--- src/rtl/ldm_writeback_sequencer_pkg.sv ---
// Shared definitions for the LDM writeback sequencer: FSM state encoding,
// register-list width, PC register index and default address step.
package ldm_writeback_sequencer_pkg;

    localparam int         REG_LIST_W = 16;
    localparam int         ADDR_STEP  = 4;
    localparam logic [3:0] PC_INDEX   = 4'd15;

    typedef enum logic [2:0] {
        ST_IDLE  = 3'd0,
        ST_REQ   = 3'd1,
        ST_WRITE = 3'd2,
        ST_WBACK = 3'd3,
        ST_DONE  = 3'd4
    } state_t;

endpackage

--- src/rtl/ldm_writeback_sequencer_reg_list_prienc.sv ---
// Lowest-set-bit priority encoder for a 16-bit register list.
// Ports: list (in, 16) -> idx (out, 4, lowest set bit), any (out, list != 0).
module reg_list_prienc
    import ldm_writeback_sequencer_pkg::*;
(
    input  logic [REG_LIST_W-1:0] list,
    output logic [3:0]            idx,
    output logic                  any
);

    // Scanning downwards leaves the lowest set index as the final value.
    always_comb begin
        idx = 4'd0;
        for (int i = REG_LIST_W - 1; i >= 0; i--) begin
            if (list[i]) begin
                idx = i[3:0];
            end
        end
    end

    assign any = |list;

endmodule

--- src/rtl/ldm_writeback_sequencer.sv ---
// LDM-style multi-register load sequencer driving the register-file write side.
// Ports: Clk, R (sync reset), start/reg_list/base_addr/rn/wback (command),
//        mem_req/mem_addr/mem_data/mem_valid (read port),
//        PW/RW/load (R0-R14 write), pc_in/pc_enable (R15 write), busy, done.
module ldm_writeback_sequencer
    import ldm_writeback_sequencer_pkg::*;
#(
    parameter int DATA_W    = 32,
    parameter int ADDR_STEP = ldm_writeback_sequencer_pkg::ADDR_STEP
) (
    input  logic                  Clk,
    input  logic                  R,
    input  logic                  start,
    input  logic [REG_LIST_W-1:0] reg_list,
    input  logic [DATA_W-1:0]     base_addr,
    input  logic [3:0]            rn,
    input  logic                  wback,
    input  logic [DATA_W-1:0]     mem_data,
    input  logic                  mem_valid,
    output logic                  mem_req,
    output logic [DATA_W-1:0]     mem_addr,
    output logic [DATA_W-1:0]     PW,
    output logic [3:0]            RW,
    output logic                  load,
    output logic [DATA_W-1:0]     pc_in,
    output logic                  pc_enable,
    output logic                  busy,
    output logic                  done
);

    localparam logic [DATA_W-1:0] STEP = DATA_W'(ADDR_STEP);

    state_t                  state;
    logic [REG_LIST_W-1:0]   list_reg;
    logic [REG_LIST_W-1:0]   orig_list;
    logic [DATA_W-1:0]       addr_reg;
    logic [DATA_W-1:0]       data_reg;
    logic [3:0]              rn_reg;
    logic                    wback_reg;

    logic [REG_LIST_W-1:0]   pe_in;
    logic [3:0]              pe_idx;
    logic                    pe_any;
    logic [REG_LIST_W-1:0]   rem_list;

    // One encoder serves both the IDLE empty-list check (fresh command)
    // and the WRITE target selection (latched list).
    assign pe_in    = (state == ST_IDLE) ? reg_list : list_reg;
    assign rem_list = list_reg & ~(REG_LIST_W'(1) << pe_idx);

    reg_list_prienc u_prienc (
        .list (pe_in),
        .idx  (pe_idx),
        .any  (pe_any)
    );

    always_ff @(posedge Clk) begin
        if (R) begin
            state     <= ST_IDLE;
            list_reg  <= '0;
            orig_list <= '0;
            addr_reg  <= '0;
            data_reg  <= '0;
            rn_reg    <= '0;
            wback_reg <= 1'b0;
        end else begin
            unique case (state)
                ST_IDLE: begin
                    if (start) begin
                        list_reg  <= reg_list;
                        orig_list <= reg_list;
                        addr_reg  <= base_addr;
                        rn_reg    <= rn;
                        wback_reg <= wback;
                        if (pe_any)     state <= ST_REQ;
                        else if (wback) state <= ST_WBACK;
                        else            state <= ST_DONE;
                    end
                end
                ST_REQ: begin
                    if (mem_valid) begin
                        data_reg <= mem_data;
                        state    <= ST_WRITE;
                    end
                end
                ST_WRITE: begin
                    list_reg <= rem_list;
                    addr_reg <= addr_reg + STEP;
                    // A base register that is also loaded keeps the loaded value.
                    if (|rem_list)
                        state <= ST_REQ;
                    else if (wback_reg && !orig_list[rn_reg])
                        state <= ST_WBACK;
                    else
                        state <= ST_DONE;
                end
                ST_WBACK: state <= ST_DONE;
                ST_DONE:  state <= ST_IDLE;
                default:  state <= ST_IDLE;
            endcase
        end
    end

    always_comb begin
        mem_req   = 1'b0;
        mem_addr  = '0;
        PW        = '0;
        RW        = 4'd0;
        load      = 1'b0;
        pc_in     = '0;
        pc_enable = 1'b0;
        busy      = (state != ST_IDLE);
        done      = (state == ST_DONE);
        unique case (state)
            ST_REQ: begin
                mem_req  = 1'b1;
                mem_addr = addr_reg;
            end
            ST_WRITE: begin
                if (pe_idx == PC_INDEX) begin
                    pc_enable = 1'b1;
                    pc_in     = data_reg;
                end else begin
                    load = 1'b1;
                    RW   = pe_idx;
                    PW   = data_reg;
                end
            end
            ST_WBACK: begin
                if (rn_reg == PC_INDEX) begin
                    pc_enable = 1'b1;
                    pc_in     = addr_reg;
                end else begin
                    load = 1'b1;
                    RW   = rn_reg;
                    PW   = addr_reg;
                end
            end
            default: ;
        endcase
    end

endmodule

--- config.mk ---
export PLATFORM = asap7
export DESIGN_NAME = ldm_writeback_sequencer
export DESIGN_NICKNAME = d
export VERILOG_FILES = /design/src/rtl/ldm_writeback_sequencer_pkg.sv /design/src/rtl/ldm_writeback_sequencer_reg_list_prienc.sv /design/src/rtl/ldm_writeback_sequencer.sv
export SDC_FILE = /design/constraint.sdc
export NUM_CORES = 1
export LEC_CHECK = 0
export BUFFER_PORTS_ARGS = -buffer_cell BUFx4_ASAP7_75t_R
export CORE_ASPECT_RATIO = 1.75
export CORE_UTILIZATION = 56
export CORNER = TC
export CTS_CLUSTER_SIZE = 14
export DETAILED_ROUTE_END_ITERATION = 7
export PLACE_DENSITY = 0.83
export REMOVE_ABC_BUFFERS = 1
export SYNTH_ARGS = -nofsm -noshare
export SYNTH_HDL_FRONTEND = slang
export SYNTH_SLANG_ARGS = --single-unit
--- constraint.sdc ---
# times in ps, capacitances in fF
create_clock -name Clk -period 640 [get_ports Clk]
set_input_delay 160 -clock Clk [delete_from_list [all_inputs] [get_ports Clk]]
set_output_delay 160 -clock Clk [all_outputs]
set_load 1 [all_outputs]
==> results of run 1 <==
==> final cells by class <==
| class | instances | area, sq um |
|---|---|---|
| Fill cell | 941 | 55.5 |
| Timing Repair inverter | 2 | 0.146 |
| Timing Repair Buffer | 222 | 23.2 |
| Tap cell | 132 | 3.85 |
| Clock inverter | 6 | 1.28 |
| Inverter | 75 | 3.35 |
| Sequential cell | 104 | 30.3 |
| Clock buffer | 10 | 1.12 |
| Multi-Input combinational cell | 588 | 64.1 |
==> worst max path at each step <==
stage,cells after the start,from,to
after floorplan,8,state[1]$_SDFFE_PP0P_,pc_enable
after global placement,10,reg_list[4],PW[5]
after detailed placement,10,reg_list[4],PW[1]
after CTS,11,state[2]$_SDFFE_PP0P_,PW[1]
after global routing,11,state[0]$_SDFFE_PP0P_,PW[21]
final,11,state[1]$_SDFFE_PP0P_,PW[21]
==> per-stage QoR <==
step	cell area, sq um	power (mW)
5_1_grt	127	0.871
4_1_cts	126	0.834
6_report	127	0.848
3_3_place_gp	123	0.721
2_1_floorplan	97.6	0.618
3_5_place_dp	123	0.722
==> worst reg2reg max path, delay by kind of cell (launching register included) <==
kind            cells  stage delay (ps)
simple gates        8              402
flops               1               85
compound gates      2               49
==> where the power goes <==
group / leakage, nW / internal [mW] / switching, mW
Clock: 2.27 / 0.0393 / 0.0753
Sequential: 23.3 / 0.252 / 0.0595
Combinational: 92.1 / 0.197 / 0.225
==> layout by cell type (no fill, tap or decap), types with 3 or more instances in the layout <==
master      n
OAI22x1    85
OAI21x1    17
AO31x2      3
DFFHQNx1  104
AOI21x1    15
OA21x2     34
OR5x1       3
AO21x1     52
AOI22x1     4
OR2x2      15
OR3x1      54
BUFx4     185
AND4x1      3
OR4x1      13
AO32x1     14
AND2x2     20
BUFx10      4
AO22x1      6
NOR2x1     63
BUFx4f     20
BUFx3      21
NAND2x1    71
OA211x2    63
AND5x1      4
AND3x1     10
INVx1      74
AO221x1    28
==> routing by layer <==
layer	global-route usage, %	share of wire [%]	vias up
M1	-	-	3403
M2	26.2	28	4742
M3	29.9	54	714
M4	2.76	11	176
M5	6.09	7.2	0
M6	0	0	0
M7	0	0	-
==> logic make-up after synthesis <==
family | Yosys count | share of synthesized area (%)
and+or+nand+nor | 260 | 22.4
AOI/OAI and AO/OA | 328 | 39.0
buffers and inverters | 162 | 9.44
DFF | 104 | 29.1
==> repair_timing <==
| action | 4_1_cts | 5_1_grt |
|---|---|---|
| setup endpoints to repair | 70 | 68 |
| gates cloned | 1 | 2 |
| setup buffers | 1 | 3 |
| pin swaps | 0 | 5 |
| resized for setup | 7 | 24 |
| endpoints found under the hold margin | 0 | 0 |
==> impl_metrics.tcl, run 1 <==
set metrics [dict create \
    yosys.area.top_type "DFFHQNx1" \
    slew_violations 0 \
    drt_pass1_iterations 4 \
    outcome "finished, final reports clean" \
    critical_path.cell_chain "AND3x4 > INVx6 > OR5x1 > AO221x1 > OA211x2 > AO211x2 > NOR2x1 > OR2x2 > BUFx10 > OAI22x1 > BUFx4" \
    pre_cts_ws_ps 11.2 \
    async_flop_share_pct 0 \
    reg2reg_depth 10 \
    synthDistinctLibCells 34 \
    seq_area_frac_synth_pct 29.1 \
    synth_most_common_cell "DFFHQNx1" \
    avgSynthCellArea_sq_um 0.122 \
    synth_top_area_share_pct 29.1 \
    crit_family "simple AND/OR/NAND/NOR gates" \
    setup_slack_ps 11.1 \
    cp.required_ps 480 \
    path_buf_inv 3 \
    startpoint_type "register" \
    slew_headroom_pct 27.1 \
    hold_class "register to register" \
    yosys-top-cells-count "DFFHQNx1 (104), OAI22x1 (85), BUFx2 (81)" \
    cts_sinks 104 \
    end_kind "output port" \
    die_w_microns 12.3 \
    whs_endpoint "orig_list[11]$_SDFFE_PP0P_" \
    dr.first_iter.drc_count 260 \
    cts_root_buf "BUFx4" \
    final_util_pct 69.6 \
    worstHoldPathCells 2 \
    wl_m3_mm 1.52 \
    final-hold-violation-count 0 \
    netlist_top_cells_area "DFFHQNx1 (29%), OAI22x1 (12%), OA211x2 (7.1%), NAND2x1 (6.0%), BUFx2 (5.7%)" \
    routedWlPerCell_microns 2.49 \
    rsz0062_at_grt "true" \
    synth_flop_cell "DFFHQNx1" \
    grt_overflow 0 \
    p_leak_nw 118 \
    gp_congestion 0.606 \
    drt_wl_total_mm 2.83 \
    drv_cap 0 \
    cts_tree "built" \
    io_buffers 193 \
    whs_ps 68.3 \
    netlist_area_sq_um 104 \
    std_cell_rows 66 \
    insertion_delay_ps 70 \
    final_antenna_net_count 0 \
    yosysWarnings 1 \
    hpwl_mm 2.09 \
    coreArea_sq_um 183 \
    nets 1091 \
    clk_pin_slew_worst_paths_ps 34 \
    path_max_fanout 20 \
    via_per_inst 7.93 \
    die_y_microns 20.0 \
    cts-hold-fix-buffers 0 \
    crit_slowest_cell "DFFHQNx1" \
    syn_inst 854 \
    power_density_nw_per_um2 6660 \
    route.detailed.drc 0 \
    cpPeakStageDelay_ps 63 \
    syn_to_final_growth_pct 22.3 \
    fmax_mhz 1590 \
    ys_ff_latch 104 \
    grt_pass1_vias 8220 \
    antenna_cells 0 \
    cts.path.max_buffers 2 \
    r2r_end "addr_reg[31]$_SDFFE_PP0P_" \
    grtUsageTotal_pct 13.5 \
    finalNonFillerCells 1139 \
    critical_path_class "register to output port" \
    fin_worst_skew_ps 6.59 \
    htree_levels 3 \
    initial_core_util_pct 56.9 \
    period_share_pct 98.3 \
    cts_made_buffers 9 \
    die_area_sq_um 247 \
    design.portCount 194 \
    cp.arrival_ps 469 \
    grt_pass1_wl_mm 4.26 \
    m4_length_microns 306 \
    irDropWorstVdd_mv 2.61 \
    setup_violations 0 \
    rrSetupSlack_ps 101 \
    worst_slew_pin_slew_ps 233 \
    finalSetupTns_ps 0 \
    drive_above_1_share_pct 37.9 \
    via_count 9035 \
    layout_min_cycle_time_ps 629 \
    holdCritStartpoint "orig_list[11]$_SDFFE_PP0P_" \
    r2r-start "addr_reg[2]$_SDFFE_PP0P_" \
    m2_length_microns 805 \
    dp_cells 1116 \
    grt_max_degree 65 \
]
Power figures use the tool's default switching activity.
==> run 2, diff against run 1 <==
Settings changed: CORE_MARGIN set to 1, CORE_UTILIZATION 56 to 55, PLACE_DENSITY 0.83 to 0.82, SYNTH_HIERARCHICAL set to 1, SYNTH_MINIMUM_KEEP_SIZE set to 0.
==> run 2 against run 1 <==
Net effect: the run now ends with setup timing unresolved; register-to-register slack gained 35 ps; via count decreased by 1.9%; clock skew grew 0.23 ps; die area is 0.89% lower; synthesized area decreased by 2.8%; sequential power is 16% higher; global-route usage up 0.25 points; final cell count decreased by 0.35%; clock power grew 14%; non-clock buffer count up 25; maximum frequency down 5.8%.
==> impl_metrics.tcl, run 2 <==
set metrics [dict create \
    period_share_pct 104 \
    p_sw_share_pct 41.4 \
    htree_levels 3 \
    fillers 968 \
    yosys-top-cells-count "DFFHQNx1 (104), NAND2x1 (85), BUFx2 (80)" \
    drv_cap 0 \
    design.portCount 194 \
    synth_xor_area_share_pct 0.158 \
    seqCellArea_sq_um 30.3 \
    r2r-start "state[1]$_SDFFE_PP0P_" \
    path_buf_inv 6 \
    grt_overflow 0 \
    end_kind "output port" \
    fin_worst_skew_ps 6.81 \
    synthDistinctLibCells 33 \
    gp_congestion 0.579 \
    via_count 8860 \
    die_y_microns 19.9 \
    route.detailed.drc 0 \
    power_density_nw_per_um2 8250 \
    crit_family "simple AND/OR/NAND/NOR gates" \
    setup_violations 70 \
    syn_inst 828 \
    via_per_inst 7.81 \
    rsz0062_at_grt "true" \
    grt_pass1_wl_mm 4.26 \
    p_clk_share_pct 12.4 \
    cp.arrival_ps 507 \
    drive_above_1_share_pct 42.6 \
    synth_simple_gate_area_share_pct 21.2 \
    finalInstanceArea_sq_um 128 \
    nets 1087 \
    drt_wl_total_mm 2.83 \
    cts.path.max_buffers 2 \
    grt_max_degree 38 \
    hold_class "register to register" \
    synth_most_common_cell "DFFHQNx1" \
    whs_endpoint "list_reg[3]$_SDFFE_PP0P_" \
    total_power_mw 1.06 \
    setup_slack_ps -27.3 \
    io_buffers 193 \
    critical_path.cell_chain "AND3x1 > INVx2 > BUFx6f > BUFx6f > OA21x2 > OR4x1 > INVx1 > AND3x1 > AND2x2 > AND2x4 > OR2x6 > BUFx12f > OAI22x1 > BUFx4f" \
    synth_fa_ha_area_share_pct 0 \
    place_area_sq_um 122 \
    std_cell_rows 66 \
    seq_area_frac_synth_pct 30.0 \
    reg2reg_depth 17 \
    irDropWorstVdd_mv 3.56 \
    slew_headroom_pct 41.0 \
    slew_violations 0 \
    synth_top_area_share_pct 30.0 \
    clk_pin_slew_worst_paths_ps 34 \
    worstHoldPathCells 2 \
    path_max_fanout 17 \
    p_leak_nw 125 \
    worst_slew_pin_slew_ps 189 \
    ys_ff_latch 104 \
    synth_comb_area_leader "compound AO/OA/AOI/OAI gates" \
    coreArea_sq_um 182 \
    cp.required_ps 480 \
    multiInputGateArea_sq_um 61.2 \
    cpPeakStageDelay_ps 61 \
    yosysWarnings 33 \
    final-hold-violation-count 0 \
    cts_tree "built" \
    cts_sinks 104 \
    avgSynthCellArea_sq_um 0.122 \
    async_flop_share_pct 0 \
    initial_core_util_pct 55.7 \
    die_w_microns 12.3 \
    final_cell_mix "BUFx4 (133), DFFHQNx1 (104), NAND2x1 (82)" \
    rrSetupSlack_ps 135 \
    holdCritStartpoint "list_reg[3]$_SDFFE_PP0P_" \
    violations "setup timing" \
    netlist_area_sq_um 101 \
    syn_to_final_growth_pct 26.4 \
    grt_pass1_vias 8158 \
    critical_path_class "register to output port" \
    die_area_sq_um 244 \
    cts_made_buffers 9 \
    layout_min_cycle_time_ps 667 \
    final_antenna_net_count 0 \
    drt_pass1_iterations 4 \
    hpwl_mm 2.06 \
    cts-hold-fix-buffers 0 \
    cts_root_buf "BUFx4" \
    startpoint_type "register" \
    r2r_end "state[2]$_SDFFE_PP0P_" \
    yosys.area.top_type "DFFHQNx1" \
    fmax_mhz 1500 \
    synth_flop_cell "DFFHQNx1" \
    synth_compound_area_share_pct 38.8 \
    final_common_cell "BUFx4" \
    crit_slowest_cell "DFFHQNx1" \
    p_int_uw 619 \
    outcome "finished, violations left" \
    combPwrFrac_pct 53.3 \
    routedWlPerCell_microns 2.49 \
    dr.first_iter.drc_count 223 \
    p_seq_share_pct 34.2 \
    p_sw_uw 438 \
    antenna_cells 0 \
    grtUsageTotal_pct 13.7 \
    netlist_top_cells_area "DFFHQNx1 (30%), OAI22x1 (11%), OA211x2 (8.2%), NAND2x1 (7.3%), BUFx2 (5.8%)" \
    insertion_delay_ps 69 \
]
[run 2: cell count changes in the layout (fill, tap and decap cells not counted), moves of 11 or more]
cell	change
BUFx4f	+50
BUFx4	-52
OA21x2	+21
BUFx3	+15
OR3x1	-27
NAND2x1	+11
BUFx6f	+12
[run 2: how the worst max path moves through the flow]
stage	startpoint	slack, ps	endpoint	cells after the start
6_report	state[1]$_SDFFE_PP0P_	-27	PW[16]	14
5_1_grt	state[2]$_SDFFE_PP0P_	-37	PW[25]	16
3_5_place_dp	reg_list[12]	-8	pc_in[14]	11
2_1_floorplan	state[1]$_SDFFE_PP0P_	-268	pc_in[0]	10
4_1_cts	state[1]$_SDFFE_PP0P_	-24	PW[16]	16
3_3_place_gp	reg_list[12]	-5	PW[8]	11
[run 2: cells by family (layout without fill, tap and decap cells)]
kind of cell / after synthesis / in the layout
compound gates: 321 / 321
flops: 104 / 104
simple gates: 239 / 239
xor+xnor: 1 / 1
buf+inv: 163 / 338
[run 2: what timing repair did]
item                                    CTS  global route
pin swaps                                35             7
endpoints found under the setup margin   70            70
setup buffers                             3             3
gates resized for setup                  95             7
cloned                                    5             2
[run 2: layout make-up]
type	count	share of cell area [%]
Tap cell	132	3.01
Clock inverter	2	0.137
Sequential cell	104	23.7
Timing Repair Buffer	247	21.1
Clock buffer	14	1.61
Multi-Input combinational cell	561	47.8
Inverter	75	2.61
[run 2: worst min-delay path: stages, from the launching register on]
cell	delay, ps
DFFHQNx1	60
OA21x2	26
NOR2x1	8
[run 2: layer usage]
metal | global-route usage (%) | wire length, microns
M6 | 0 | 0
M4 | 3.07 | 228
M7 | 0 | 0
M5 | 6.00 | 200
M3 | 31.0 | 1530
M2 | 26.0 | 868
[run 2: power by group through the flow]
stage                     clock network, mW  registers [mW]  logic, mW
after floorplan                           0           0.363      0.402
after global placement                    0           0.370      0.526
after detailed placement                  0           0.369      0.530
after CTS                             0.131           0.361      0.556
after global routing                  0.136           0.365      0.586
final                                 0.131           0.362      0.563
[run 2: per-stage QoR]
stage / setup TNS (ps) / setup WS [ps] / util, % / instances / hold slack, ps
after CTS: -1210 / -24.0 / 70.0 / 1130 / 75.7
after floorplan: -20654 / -268 / - / 740 / 74.3
final: -1602 / -27.3 / 70.4 / 1135 / 76.3
after global placement: -127 / -4.92 / 67.2 / 1106 / 76.0
after global routing: -2213 / -36.7 / 70.4 / 1135 / 78.2
after detailed placement: -165 / -7.77 / 67.2 / 1106 / 75.6
